## config.mk

```make
export PLATFORM = ihp-sg13g2
export DESIGN_NAME = cache_req_arbiter_flat
export DESIGN_NICKNAME = d
export VERILOG_FILES = /design/src/rtl/cache_req_arbiter_if.sv /design/src/rtl/cache_req_arbiter.sv /design/src/flat_wrapper.sv
export SDC_FILE = /design/constraint.sdc
export NUM_CORES = 1
export LEC_CHECK = 0
export BUFFER_PORTS_ARGS = -buffer_cell sg13g2_buf_2
export CAP_MARGIN = 20
export CORE_ASPECT_RATIO = 0.6
export CORE_MARGIN = 24
export CORE_UTILIZATION = 40
export DETAILED_ROUTE_END_ITERATION = 12
export GPL_TIMING_DRIVEN = 0
export PLACE_DENSITY = 0.72
export SLEW_MARGIN = 10
export SYNTH_ARGS = -nofsm -noshare
export SYNTH_HDL_FRONTEND = slang
export SYNTH_SLANG_ARGS = --single-unit
```

## constraint.sdc

```tcl
create_clock -name clk -period 2.8 [get_ports clk]
set_input_delay 0.14 -clock clk [delete_from_list [all_inputs] [get_ports clk]]
set_output_delay 0.14 -clock clk [all_outputs]
set_load 0.05 [all_outputs]
```

## src/rtl/cache_req_arbiter_if.sv

```systemverilog
// Request/response and cache-side bus for the two-port cache request arbiter.
interface cache_req_arbiter_if #(
  parameter int ADDR_WIDTH = 11,
  parameter int DATA_WIDTH = 11
) ();
  logic                  req0_valid;
  logic [ADDR_WIDTH-1:0] req0_addr;
  logic                  req0_ready;
  logic                  resp0_valid;
  logic [DATA_WIDTH-1:0] resp0_data;
  logic [1:0]            resp0_level;

  logic                  req1_valid;
  logic [ADDR_WIDTH-1:0] req1_addr;
  logic                  req1_ready;
  logic                  resp1_valid;
  logic [DATA_WIDTH-1:0] resp1_data;
  logic [1:0]            resp1_level;

  logic [ADDR_WIDTH-1:0] cache_addr;
  logic                  cache_read;
  logic [DATA_WIDTH-1:0] cache_read_data;
  logic                  cache_l1_hit;
  logic                  cache_l2_hit;

  // Arbiter side.
  modport slave (
    input  req0_valid, req0_addr, req1_valid, req1_addr,
    input  cache_read_data, cache_l1_hit, cache_l2_hit,
    output req0_ready, resp0_valid, resp0_data, resp0_level,
    output req1_ready, resp1_valid, resp1_data, resp1_level,
    output cache_addr, cache_read
  );

  // Requesters plus the shared cache.
  modport master (
    output req0_valid, req0_addr, req1_valid, req1_addr,
    output cache_read_data, cache_l1_hit, cache_l2_hit,
    input  req0_ready, resp0_valid, resp0_data, resp0_level,
    input  req1_ready, resp1_valid, resp1_data, resp1_level,
    input  cache_addr, cache_read
  );
endinterface

```

## src/rtl/cache_req_arbiter.sv

```systemverilog
// Two-port round-robin front end sharing one two-level cache.
// Each transaction: accept (IDLE) -> issue read pulse (ISSUE) -> capture
// cache outputs (WAIT) -> one-cycle response to the owning port.
module cache_req_arbiter #(
  parameter int ADDR_WIDTH = 11,
  parameter int DATA_WIDTH = 11,
  parameter int CNT_WIDTH  = 16
) (
  input  logic                 clk,
  input  logic                 rst,
  cache_req_arbiter_if.slave   bus,
  input  logic                 stat_clear_i,
  output logic                 busy_o,
  output logic [CNT_WIDTH-1:0] stat_l1_hits_o,
  output logic [CNT_WIDTH-1:0] stat_l2_hits_o,
  output logic [CNT_WIDTH-1:0] stat_mem_fills_o
);

  typedef enum logic [1:0] {
    ST_IDLE  = 2'd0,
    ST_ISSUE = 2'd1,
    ST_WAIT  = 2'd2
  } state_t;

  state_t                state_q, state_d;
  logic                  rr_q;
  logic                  owner_q;
  logic [ADDR_WIDTH-1:0] cache_addr_q;
  logic                  cache_read_q;
  logic                  resp0_valid_q, resp1_valid_q;
  logic [DATA_WIDTH-1:0] resp0_data_q, resp1_data_q;
  logic [1:0]            resp0_level_q, resp1_level_q;
  logic [CNT_WIDTH-1:0]  l1_cnt_q, l2_cnt_q, mem_cnt_q;

  logic                  grant0_s, grant1_s, accept_s, wait_s;
  logic [1:0]            level_s;

  // Source encoding: L1 wins over L2; neither means a memory fill.
  function automatic logic [1:0] hit_level(input logic l1, input logic l2);
    if (l1)      return 2'b01;
    else if (l2) return 2'b10;
    else         return 2'b11;
  endfunction

  // Increment that sticks at all ones instead of wrapping.
  function automatic logic [CNT_WIDTH-1:0] sat_inc(input logic [CNT_WIDTH-1:0] v);
    if (&v) return v;
    else    return v + {{(CNT_WIDTH-1){1'b0}}, 1'b1};
  endfunction

  assign accept_s = grant0_s | grant1_s;
  assign wait_s   = (state_q == ST_WAIT);
  assign level_s  = hit_level(bus.cache_l1_hit, bus.cache_l2_hit);

  // State register.
  always_ff @(posedge clk or posedge rst) begin
    if (rst) state_q <= ST_IDLE;
    else     state_q <= state_d;
  end

  // Next-state logic: one fixed three-cycle pass per accepted request.
  always_comb begin
    state_d = state_q;
    case (state_q)
      ST_IDLE:  if (accept_s) state_d = ST_ISSUE; else state_d = ST_IDLE;
      ST_ISSUE: state_d = ST_WAIT;
      ST_WAIT:  state_d = ST_IDLE;
      default:  state_d = ST_IDLE;
    endcase
  end

  // Output decode: grant only in IDLE; rr_q breaks ties when both request.
  always_comb begin
    grant0_s = 1'b0;
    grant1_s = 1'b0;
    busy_o   = (state_q != ST_IDLE);
    if (state_q == ST_IDLE) begin
      if (bus.req0_valid && bus.req1_valid) begin
        grant0_s = ~rr_q;
        grant1_s = rr_q;
      end else begin
        grant0_s = bus.req0_valid;
        grant1_s = bus.req1_valid;
      end
    end else begin
      grant0_s = 1'b0;
      grant1_s = 1'b0;
    end
  end

  // Cache request side: latch address/owner on accept, one-cycle read strobe.
  always_ff @(posedge clk or posedge rst) begin
    if (rst) begin
      cache_addr_q <= {ADDR_WIDTH{1'b0}};
      cache_read_q <= 1'b0;
      owner_q      <= 1'b0;
      rr_q         <= 1'b0;
    end else if (accept_s) begin
      cache_addr_q <= grant1_s ? bus.req1_addr : bus.req0_addr;
      cache_read_q <= 1'b1;
      owner_q      <= grant1_s;
      rr_q         <= ~grant1_s;
    end else if (state_q == ST_ISSUE) begin
      cache_read_q <= 1'b0;
    end else begin
      cache_read_q <= cache_read_q;
    end
  end

  // Response capture: only the owner's registers change; data/level persist.
  always_ff @(posedge clk or posedge rst) begin
    if (rst) begin
      resp0_valid_q <= 1'b0;
      resp1_valid_q <= 1'b0;
      resp0_data_q  <= {DATA_WIDTH{1'b0}};
      resp1_data_q  <= {DATA_WIDTH{1'b0}};
      resp0_level_q <= 2'b00;
      resp1_level_q <= 2'b00;
    end else begin
      resp0_valid_q <= wait_s && !owner_q;
      resp1_valid_q <= wait_s && owner_q;
      if (wait_s && !owner_q) begin
        resp0_data_q  <= bus.cache_read_data;
        resp0_level_q <= level_s;
      end
      if (wait_s && owner_q) begin
        resp1_data_q  <= bus.cache_read_data;
        resp1_level_q <= level_s;
      end
    end
  end

  // Statistics: clear dominates any same-cycle increment.
  always_ff @(posedge clk or posedge rst) begin
    if (rst) begin
      l1_cnt_q  <= {CNT_WIDTH{1'b0}};
      l2_cnt_q  <= {CNT_WIDTH{1'b0}};
      mem_cnt_q <= {CNT_WIDTH{1'b0}};
    end else if (stat_clear_i) begin
      l1_cnt_q  <= {CNT_WIDTH{1'b0}};
      l2_cnt_q  <= {CNT_WIDTH{1'b0}};
      mem_cnt_q <= {CNT_WIDTH{1'b0}};
    end else if (wait_s) begin
      if (level_s == 2'b01) l1_cnt_q  <= sat_inc(l1_cnt_q);
      if (level_s == 2'b10) l2_cnt_q  <= sat_inc(l2_cnt_q);
      if (level_s == 2'b11) mem_cnt_q <= sat_inc(mem_cnt_q);
    end
  end

  assign bus.req0_ready     = grant0_s;
  assign bus.req1_ready     = grant1_s;
  assign bus.cache_addr     = cache_addr_q;
  assign bus.cache_read     = cache_read_q;
  assign bus.resp0_valid    = resp0_valid_q;
  assign bus.resp1_valid    = resp1_valid_q;
  assign bus.resp0_data     = resp0_data_q;
  assign bus.resp1_data     = resp1_data_q;
  assign bus.resp0_level    = resp0_level_q;
  assign bus.resp1_level    = resp1_level_q;
  assign stat_l1_hits_o     = l1_cnt_q;
  assign stat_l2_hits_o     = l2_cnt_q;
  assign stat_mem_fills_o   = mem_cnt_q;

endmodule

```

## src/flat_wrapper.sv

```systemverilog
// flat-port wrapper written by rule: the top's interface ports become plain ports
module cache_req_arbiter_flat 
#(
  parameter int ADDR_WIDTH = 11,
  parameter int DATA_WIDTH = 11,
  parameter int CNT_WIDTH  = 16
)
  (clk, rst, stat_clear_i, busy_o, stat_l1_hits_o, stat_l2_hits_o, stat_mem_fills_o, bus_req0_valid, bus_req0_addr, bus_req1_valid, bus_req1_addr, bus_cache_read_data, bus_cache_l1_hit, bus_cache_l2_hit, bus_req0_ready, bus_resp0_valid, bus_resp0_data, bus_resp0_level, bus_req1_ready, bus_resp1_valid, bus_resp1_data, bus_resp1_level, bus_cache_addr, bus_cache_read);
  cache_req_arbiter_if #(.ADDR_WIDTH(ADDR_WIDTH), .DATA_WIDTH(DATA_WIDTH)) bus_i ();
  input  logic clk;
  input  logic rst;
  input  logic stat_clear_i;
  output logic busy_o;
  output logic [CNT_WIDTH-1:0] stat_l1_hits_o;
  output logic [CNT_WIDTH-1:0] stat_l2_hits_o;
  output logic [CNT_WIDTH-1:0] stat_mem_fills_o;
  input wire logic [$bits(bus_i.req0_valid)-1:0] bus_req0_valid;
  input wire logic [$bits(bus_i.req0_addr)-1:0] bus_req0_addr;
  input wire logic [$bits(bus_i.req1_valid)-1:0] bus_req1_valid;
  input wire logic [$bits(bus_i.req1_addr)-1:0] bus_req1_addr;
  input wire logic [$bits(bus_i.cache_read_data)-1:0] bus_cache_read_data;
  input wire logic [$bits(bus_i.cache_l1_hit)-1:0] bus_cache_l1_hit;
  input wire logic [$bits(bus_i.cache_l2_hit)-1:0] bus_cache_l2_hit;
  output wire logic [$bits(bus_i.req0_ready)-1:0] bus_req0_ready;
  output wire logic [$bits(bus_i.resp0_valid)-1:0] bus_resp0_valid;
  output wire logic [$bits(bus_i.resp0_data)-1:0] bus_resp0_data;
  output wire logic [$bits(bus_i.resp0_level)-1:0] bus_resp0_level;
  output wire logic [$bits(bus_i.req1_ready)-1:0] bus_req1_ready;
  output wire logic [$bits(bus_i.resp1_valid)-1:0] bus_resp1_valid;
  output wire logic [$bits(bus_i.resp1_data)-1:0] bus_resp1_data;
  output wire logic [$bits(bus_i.resp1_level)-1:0] bus_resp1_level;
  output wire logic [$bits(bus_i.cache_addr)-1:0] bus_cache_addr;
  output wire logic [$bits(bus_i.cache_read)-1:0] bus_cache_read;
  assign bus_i.req0_valid = bus_req0_valid;
  assign bus_i.req0_addr = bus_req0_addr;
  assign bus_i.req1_valid = bus_req1_valid;
  assign bus_i.req1_addr = bus_req1_addr;
  assign bus_i.cache_read_data = bus_cache_read_data;
  assign bus_i.cache_l1_hit = bus_cache_l1_hit;
  assign bus_i.cache_l2_hit = bus_cache_l2_hit;
  assign bus_req0_ready = bus_i.req0_ready;
  assign bus_resp0_valid = bus_i.resp0_valid;
  assign bus_resp0_data = bus_i.resp0_data;
  assign bus_resp0_level = bus_i.resp0_level;
  assign bus_req1_ready = bus_i.req1_ready;
  assign bus_resp1_valid = bus_i.resp1_valid;
  assign bus_resp1_data = bus_i.resp1_data;
  assign bus_resp1_level = bus_i.resp1_level;
  assign bus_cache_addr = bus_i.cache_addr;
  assign bus_cache_read = bus_i.cache_read;
  cache_req_arbiter #(.ADDR_WIDTH(ADDR_WIDTH), .DATA_WIDTH(DATA_WIDTH), .CNT_WIDTH(CNT_WIDTH)) u_core (.clk(clk), .rst(rst), .bus(bus_i), .stat_clear_i(stat_clear_i), .busy_o(busy_o), .stat_l1_hits_o(stat_l1_hits_o), .stat_l2_hits_o(stat_l2_hits_o), .stat_mem_fills_o(stat_mem_fills_o));
endmodule
```

==> impl_results.md, run 1 <==
- DRC Markers: 0
- Mux cell area share after synthesis: 8.92%
- Hold depth: 2
- CTS sink cnt: 92
- Max-fanout violation count: 1
- Simple-gate portion of the synthesized area: 20.8%
- Buf+Inv Stages, Crit Path: 4
- Clock-pin transition on the worst setup and hold timing paths: 30 ps
- Logic pwr share: 26.0%
- Power consumption: 4.84 mW
- Post-CTS setup buffers: 0
- Most frequent CP cell: buf_1
- P_sw: 1.36 mW
- Outcome: finished, violations left
- Crit path required time: 2660 ps
- Final core utilization: 53.0%
- Sw frac: 28.1%
- CP startpoint: u_core.state_q[0]
- Flop pwr share: 47.9%
- Worst Slack Setup Final: 1200 ps
- Max frequency: 624 MHz
- Clock period minus worst slack: 1600 ps
- Slew @ Worst Pin: 356 ps
- Max Slew Vio Count: 0
- Post-Syn Area: 0.00814 mm2
- XOR/XNOR Fraction of Synth Area: 0%
- Most frequent cells in the layout: buf_2, dfrbpq_1, buf_1
- LEAKAGE: 637 nW
- Largest family of logic cells by synthesized area: simple AND/OR/NAND/NOR gates
- Clk pwr share: 26.1%
- Final instance area: 0.0103 mm2
- I/O pins: 131
- Min Hold Slack: 34.6 ps
- CP delay by family, top: buffers and inverters
- All-Layer GR Usage: 7.14%
- RR Endpoint: u_core.bus.resp0_data[4]
- Post-synthesis compound-gate area fraction: 9.09%
- # Taps: 0
- I/O Buffers: 128
- Antenna violations before repair: 0
- Initial cell density of the core: 41.8%
- Core Area: 0.0195 mm2
- CP max FO: 8
- Antenna diodes: 0
- Syn_area_per_cell: 18.0 um2
- YS warnings: 1
- Post-route insts no fill: 635
- Fill cells: 1076
- Failing checks: fanout limit
- H-tree lvl count: 4
- Worst Setup EP: bus_req0_ready
- R2R depth: 8
- Final wirelength: 20100 um
- Largest net degree at the start of global routing: 17
- Reg-to-Reg Start: u_core.state_q[1]
- Final period util: 57.2%
- Worst vdd ir: 6.48 mV
- Via count: 3927
- GP Congestion: 0.574
- Final net count: 673
- Layout area overhead: 26.8%
- Placed Area: 0.00955 mm2
- Final ANT Viol Nets: 0
- Number of global-route vias before repair: 4118
- Internal power: 3.48 mW
- Syn Nets: 492
- Clk Latency, worst-skew pair: 300 ps
- Clk root buf: buf_8
- CTS buffer count: 17
- Total Neg Setup Slack: 0 ps
- DRT iter0 DRCs: 190
- Skew final: 5.05 ps
- Cell count after placement: 614
- DR vias/cell: 6.18
- Placement Setup Slack: 1220 ps
- First-pass GRT wire length: 29900 um
- CTS tree: built
- Startpoint types: flop
- Post-synthesis sequential area ratio: 55.4%
- Crit path depth: 6
- Worst reg2reg setup slack: 1250 ps
- Max incr delay on CP: 200 ps
- GRT overflow: 0
- Rows: 28
- Resize count post-CTS: 0
- DIE HEIGHT: 158 um
- Normalized max-slew margin: 85.8%
- WP data arrival: 1460 ps
- Crit. End Element: output port
- DIE AREA: 0.0368 mm2
- Commonest non-fill, non-tap cell in the layout: buf_2
- Post-synth cell types: 29
- Max Cap Viol: 0
- CP cell instances: nor2_1 -> and3_1 -> buf_1 -> buf_1 -> buf_1 -> buf_2
- Wirelength per Cell: 31.6 um
- Final Hold Vio Count: 0
- CP Class: flop to output port
- Hold-fix buffer count after cts: 0
- # setup viols final: 0
- Share of post-route cells with drive strength above 1: 25.2%
- Power density of the placed cells: 469 mW/mm2
- Die Width: 232 um
- Slowest cell on crit path: buf_2
- RSZ-0062 raised after global routing: false
- Drt pass-1 iters: 4
- Synth Instances: 452
- Longest Clk Path Bufs: 2
- Seq cells post-synth: 92
- Hold Crit Class: primary input to flop
- Dpl hpwl: 16100 um
-- cells by family after synthesis --
| kind of cell | after synthesis |
|---|---|
| buffers and inverters | 69 |
| multiplexers | 40 |
| flip-flops | 92 |
| AND/OR/NAND/NOR | 176 |
| AO/OA/AOI/OAI | 75 |
-- final cells by class --
cell class | count | area [um2] | area share [%]
plain buffers | 32 | 274 | 2.66
clock buffers | 17 | 749 | 7.26
clock inverters | 4 | 21.8 | 0.211
inverters | 37 | 201 | 1.95
multi-input cells | 291 | 3160 | 30.6
flip-flops and latches | 92 | 4510 | 43.7
repair buffers | 162 | 1410 | 13.6
-- power by group through the flow --
stage	Combinational (mW)	Clock [mW]	Sequential (mW)
2_1_floorplan	0.399	0	2.78
3_3_place_gp	1.22	0	2.33
3_5_place_dp	1.27	0	2.33
4_1_cts	1.28	1.28	2.32
5_1_grt	1.35	1.33	2.34
6_report	1.26	1.26	2.32
-- how the worst min path moves through the flow --
stage / slack [ps] / from / to
5_1_grt: 10 / bus_cache_read_data[10] / u_core.bus.resp0_data[10]
2_1_floorplan: 260 / u_core.state_q[1] / u_core.state_q[1]
6_report: 30 / bus_req1_addr[10] / u_core.bus.cache_addr[10]
3_3_place_gp: 270 / u_core.bus.resp1_level[1] / u_core.bus.resp1_level[1]
3_5_place_dp: 280 / u_core.bus.resp1_level[1] / u_core.bus.resp1_level[1]
4_1_cts: 20 / bus_cache_read_data[1] / u_core.bus.resp0_data[1]
-- flip-flops by register name, indices dropped and copies added, names as in the netlist --
name	count
u_core.bus.cache_addr	11
u_core.bus.cache_read	1
u_core.bus.resp0_data	11
u_core.bus.resp0_level	2
u_core.bus.resp0_valid	1
u_core.bus.resp1_data	11
u_core.bus.resp1_level	2
u_core.bus.resp1_valid	1
u_core.owner_q	1
u_core.rr_q	1
u_core.stat_l1_hits_o	16
u_core.stat_l2_hits_o	16
u_core.stat_mem_fills_o	16
u_core.state_q	2
-- per-layer routing --
metal,GRT usage [%],vias up,routed length [um]
Metal5,0,-,0
Metal4,0,0,299
Metal3,12.4,64,9740
Metal2,16.5,1832,10000
Metal1,-,2031,-
-- worst reg2reg max path, delay by kind of cell (launching register included) --
family | cells | stage delay, ps
buffers and inverters | 5 | 770
AND/OR/NAND/NOR | 2 | 260
flip-flops | 1 | 200
multiplexers | 1 | 200
-- cell usage after synthesis (all sizes together) --
cell type	count	area (um2)
a21o	4	50.8
a21oi	34	308
a221oi	5	72.6
a22oi	10	108
and2	11	99.8
and3	6	76.2
and4	10	145
buf	32	274
dfrbpq	92	4510
inv	37	201
mux2	40	726
nand2	14	102
nand2b	5	45.4
nand3	21	191
nand3b	1	12.7
nand4	14	152
nor2	31	229
nor2b	22	200
nor3	24	247
nor4	13	142
o21ai	22	200
or2	2	20.0
or4	2	29.0
No activity file was read; power rests on OpenSTA's default activity.
==> run 2: changes to the inputs <==
--- a/config.mk
+++ b/config.mk
@@ -12,7 +12,7 @@
 export CORE_UTILIZATION = 40
 export DETAILED_ROUTE_END_ITERATION = 12
 export GPL_TIMING_DRIVEN = 0
-export PLACE_DENSITY = 0.72
+export PLACE_DENSITY = 0.74
 export SLEW_MARGIN = 10
 export SYNTH_ARGS = -nofsm -noshare
 export SYNTH_HDL_FRONTEND = slang
==> constraint.sdc (replaced) <==
create_clock -name clk -period 1.31 [get_ports clk]
set_input_delay 0.0655 -clock clk [delete_from_list [all_inputs] [get_ports clk]]
set_output_delay 0.0655 -clock clk [all_outputs]
set_load 0.05 [all_outputs]
==> impl_results.md, run 2 (synthesized netlist as in run 1, its figures left out) <==
- I/O Buffers: 128
- RSZ-0062 raised after global routing: false
- # Taps: 0
- P_sw: 2.99 mW
- First-pass GRT wire length: 32600 um
- All-Layer GR Usage: 7.71%
- Flop pwr share: 46.5%
- Antenna diodes: 0
- Longest Clk Path Bufs: 2
- Min Hold Slack: 27.0 ps
- Failing checks: fanout limit
- Antenna violations before repair: 0
- Sw frac: 27.9%
- Max Cap Viol: 0
- WP data arrival: 1420 ps
- Crit path required time: 1480 ps
- Power density of the placed cells: 952 mW/mm2
- Clock-pin transition on the worst setup and hold timing paths: 30 ps
- Cell count after placement: 615
- Via count: 4142
- Clk Latency, worst-skew pair: 300 ps
- Startpoint types: flop
- Hold Crit Class: primary input to flop
- Wirelength per Cell: 31.3 um
- Power consumption: 10.7 mW
- Crit. End Element: flop
- I/O pins: 131
- Slew @ Worst Pin: 282 ps
- Max frequency: 806 MHz
- DIE AREA: 0.0368 mm2
- Outcome: finished, violations left
- Worst vdd ir: 12.5 mV
- Final core utilization: 57.7%
- CTS buffer count: 17
- Drt pass-1 iters: 4
- Worst Slack Setup Final: 68.9 ps
- Final instance area: 0.0112 mm2
- Placement Setup Slack: -276 ps
- Normalized max-slew margin: 88.7%
- Routed Metal4 length: 365 um
- Logic pwr share: 27.1%
- GP Congestion: 0.565
- CP max FO: 8
- Internal power: 7.72 mW
- Die Width: 232 um
- Commonest non-fill, non-tap cell in the layout: buf_2
- Final wirelength: 21400 um
- # setup viols final: 0
- Clk root buf: buf_8
- CP cell instances: nand3b_1 -> buf_2 -> buf_1 -> or2_2 -> buf_4 -> nor4_2 -> mux2_1
- Post-route insts no fill: 685
- Routed length on Metal2: 10800 um
- Total Neg Setup Slack: 0 ps
- DR WL Metal3: 10200 um
- H-tree lvl count: 4
- Rows: 28
- LEAKAGE: 597 nW
- Final net count: 712
- Core Area: 0.0195 mm2
- Buf+Inv Stages, Crit Path: 3
- Initial cell density of the core: 41.8%
- Max incr delay on CP: 190 ps
- GRT overflow: 0
- DIE HEIGHT: 158 um
- Layout area overhead: 38.1%
- Final period util: 94.7%
- CTS sink cnt: 92
- Slowest cell on crit path: dfrbpq_1
- DRC Markers: 0
- DRT iter0 DRCs: 233
- Skew final: 8.62 ps
- Max Slew Vio Count: 0
- DR vias/cell: 6.05
- Number of global-route vias before repair: 4426
- Clk pwr share: 26.5%
- Share of post-route cells with drive strength above 1: 27.7%
- Clock period minus worst slack: 1240 ps
- CP delay by family, top: simple AND/OR/NAND/NOR gates
- Most frequent cells in the layout: buf_2, dfrbpq_1, buf_1
- CP Class: flop to flop
- Final ANT Viol Nets: 0
- Max-fanout violation count: 1
- Final Hold Vio Count: 0
- Dpl hpwl: 16400 um
- CTS tree: built
- Largest net degree at the start of global routing: 17
- Placed Area: 0.00956 mm2
## run 2: repair_timing
item	4_1_cts	5_1_grt
endpoints found under the setup margin	37	44
pin swaps	1	8
setup buffers	0	8
endpoints found under the hold margin	36	0
resized for setup	23	12
gates cloned	0	0
hold buffers	34	0
## run 2: cell type report
type                    instances  area, um2
fillers                      1025       8220
flip-flops and latches         92       4510
multi-input cells             291       3260
repair buffers                205       2140
clock buffers                  28        829
plain buffers                  28        263
inverters                      37        203
clock inverters                 4       21.8
## run 2: power by group through the flow
stage,Sequential (mW),Combinational [mW],Clock [mW]
2_1_floorplan,5.94,0.853,0
3_3_place_gp,4.97,2.59,0
3_5_place_dp,4.99,2.71,0
4_1_cts,4.97,2.86,2.87
5_1_grt,5.03,3.07,2.97
6_report,4.97,2.90,2.83
## run 2: path summary, 6_finish.rpt
path                              startpoint                   endpoint  slack, ps  cells past startpoint
hold / removal                bus_req1_valid      u_core.bus.cache_read         30                      3
hold reg to reg            u_core.state_q[1]          u_core.state_q[1]        280                      1
setup reg to reg           u_core.state_q[0]  u_core.stat_l1_hits_o[10]         70                      7
min in group asynchronous                rst   u_core.bus.resp1_data[4]        170                      3
max in group asynchronous                rst  u_core.stat_l1_hits_o[10]        500                      5
setup / recovery           u_core.state_q[0]  u_core.stat_l1_hits_o[10]         70                      7
## run 2: routing by layer
| metal | share of wire (%) | global-route usage [%] |
|---|---|---|
| Metal5 | 0.36 | 0 |
| Metal3 | 47 | 13.2 |
| Metal2 | 50 | 18.0 |
| Metal4 | 1.7 | 0 |
## run 2: worst reg2reg max path, stage by stage (launching register included)
cell and delay (ps):
dfrbpq_1 190, nand3b_1 100, buf_2 90, buf_1 130
or2_2 160, buf_4 100, nor4_2 160, mux2_1 180
==> run 3: changes to the inputs <==
--- a/config.mk
+++ b/config.mk
@@ -12,8 +12,7 @@
 export CORE_UTILIZATION = 40
 export DETAILED_ROUTE_END_ITERATION = 12
 export GPL_TIMING_DRIVEN = 0
-export PLACE_DENSITY = 0.74
-export SLEW_MARGIN = 10
+export PLACE_DENSITY = 0.72
 export SYNTH_ARGS = -nofsm -noshare
 export SYNTH_HDL_FRONTEND = slang
 export SYNTH_SLANG_ARGS = --single-unit
==> constraint.sdc (replaced) <==
create_clock -name clk -period 1.33 [get_ports clk]
set_input_delay 0.0665 -clock clk [delete_from_list [all_inputs] [get_ports clk]]
set_output_delay 0.0665 -clock clk [all_outputs]
set_load 0.05 [all_outputs]
==> impl_results.md, run 3 (synthesized netlist as in run 1, its figures left out) <==
- CTS tree: built
- Clock-pin transition on the worst setup and hold timing paths: 30 ps
- Initial cell density of the core: 41.8%
- Layout area overhead: 37.3%
- Normalized max-slew margin: 89.7%
- Antenna violations before repair: 0
- Worst vdd ir: 10.4 mV
- Failing checks: fanout limit
- Skew final: 5.16 ps
- GP Congestion: 0.575
- Final net count: 712
- Final ANT Viol Nets: 0
- Crit. End Element: flop
- Reg-to-Reg Start: u_core.state_q[0]
- Antenna diodes: 0
- Clk Latency, worst-skew pair: 300 ps
- Crit path required time: 1510 ps
- Final wirelength: 20700 um
- H-tree lvl count: 4
- Min-Delay Startpoint: bus_req1_addr[9]
- I/O Buffers: 128
- Hold Crit Class: primary input to flop
- DIE HEIGHT: 158 um
- Largest net degree at the start of global routing: 17
- Clock period minus worst slack: 1270 ps
- Outcome: finished, violations left
- Clk root buf: buf_8
- First-pass GRT wire length: 31300 um
- CTS buffer count: 17
- Share of post-route cells with drive strength above 1: 27.2%
- Max frequency: 788 MHz
- Drt pass-1 iters: 4
- Max-fanout violation count: 1
- Worst reg2reg setup slack: 60 ps
- Hold Path End: u_core.bus.cache_addr[9]
- Core Area: 0.0195 mm2
- Hold depth: 3
- Max Slew Vio Count: 0
- Multi-input gate area: 0.00323 mm2
- RR Endpoint: u_core.stat_l1_hits_o[9]
- Commonest non-fill, non-tap cell in the layout: buf_2
- # Taps: 0
- Total Neg Setup Slack: 0 ps
- Fill cells: 993
- I/O pins: 131
- Number of global-route vias before repair: 4337
- All-Layer GR Usage: 7.42%
- Power density of the placed cells: 941 mW/mm2
- Slew @ Worst Pin: 259 ps
- Startpoint types: flop
- DR vias/cell: 5.98
- Power consumption: 10.5 mW
- Wirelength per Cell: 30.2 um
- Rows: 28
- Final period util: 95.4%
- Max Cap Viol: 0
- DRT iter0 DRCs: 175
- DIE AREA: 0.0368 mm2
- Final Hold Vio Count: 0
- R2R depth: 7
- Die Width: 232 um
- LEAKAGE: 608 nW
- Via count: 4096
- Register area: 0.00451 mm2
- CTS sink cnt: 92
- CP max FO: 8
- DRC Markers: 0
- GRT overflow: 0
- Most frequent cells in the layout: buf_2, dfrbpq_1, buf_1
- # setup viols final: 0
- WP data arrival: 1450 ps
- Dpl hpwl: 16000 um
- CP Class: flop to flop
- Longest Clk Path Bufs: 2
-- run 3: through the flow --
stage	instance area (um2)	std cells	hold slack, ps	worst slack [ps]	utilization [%]
2_1_floorplan	8140	452	189	15.7	-
3_3_place_gp	9300	580	258	-133	47.8
3_5_place_dp	9550	614	264	-266	49.1
4_1_cts	11000	677	1.65	5.15	56.6
5_1_grt	11200	685	15.2	-6.16	57.4
6_report	11200	685	14.5	61.5	57.4
-- run 3: per-layer routing --
metal,up-vias,global-route usage (%),share of wire (%),routed length (um)
Metal2,1895,17.2,51,10600
Metal3,82,12.9,48,9880
Metal4,2,0,1.2,245
Metal5,-,0,0.029,6
Metal1,2117,-,-,-
-- run 3: where the power goes --
group / internal, mW / switching, mW
combinational: 1.02 / 1.82
sequential: 4.66 / 0.236
clock: 1.90 / 0.875
total: 7.58 / 2.93
-- run 3: worst max-delay path, stage by stage (launching register included) --
cell and delay (ps):
dfrbpq_1 200, nand3b_1 110, buf_2 100, buf_2 110
or2_2 150, buf_4 100, nor4_1 190, mux2_1 200
-- run 3: area by class of cell --
| class | instances | area share (%) |
|---|---|---|
| Clock inverter | 4 | 0.195 |
| Timing Repair Buffer | 204 | 18.8 |
| Inverter | 37 | 1.82 |
| Sequential cell | 92 | 40.4 |
| Buffer | 29 | 2.47 |
| Multi-Input combinational cell | 291 | 28.9 |
| Clock buffer | 28 | 7.42 |
-- run 3: what timing repair did --
action                                  4_1_cts  5_1_grt
endpoints found under the hold margin        37        0
setup buffers                                 0        9
hold buffers                                 33        0
gates resized for setup                      20       12
pin swaps                                     0        3
endpoints found under the setup margin       37       34
-- run 3: worst max-delay path by stage --
stage                                  start                     endpoint  slack [ps]  cells past startpoint
finish                     u_core.state_q[0]     u_core.stat_l1_hits_o[9]          60                      7
global route               u_core.state_q[0]     u_core.stat_l1_hits_o[9]          -6                      7
CTS                 u_core.stat_l1_hits_o[8]    u_core.stat_l1_hits_o[11]           5                      4
detailed placement         u_core.state_q[1]     u_core.bus.resp0_data[0]        -270                      8
global placement                         rst  u_core.stat_mem_fills_o[13]        -130                      2
floorplan           u_core.stat_l1_hits_o[0]    u_core.stat_l1_hits_o[10]          20                      5
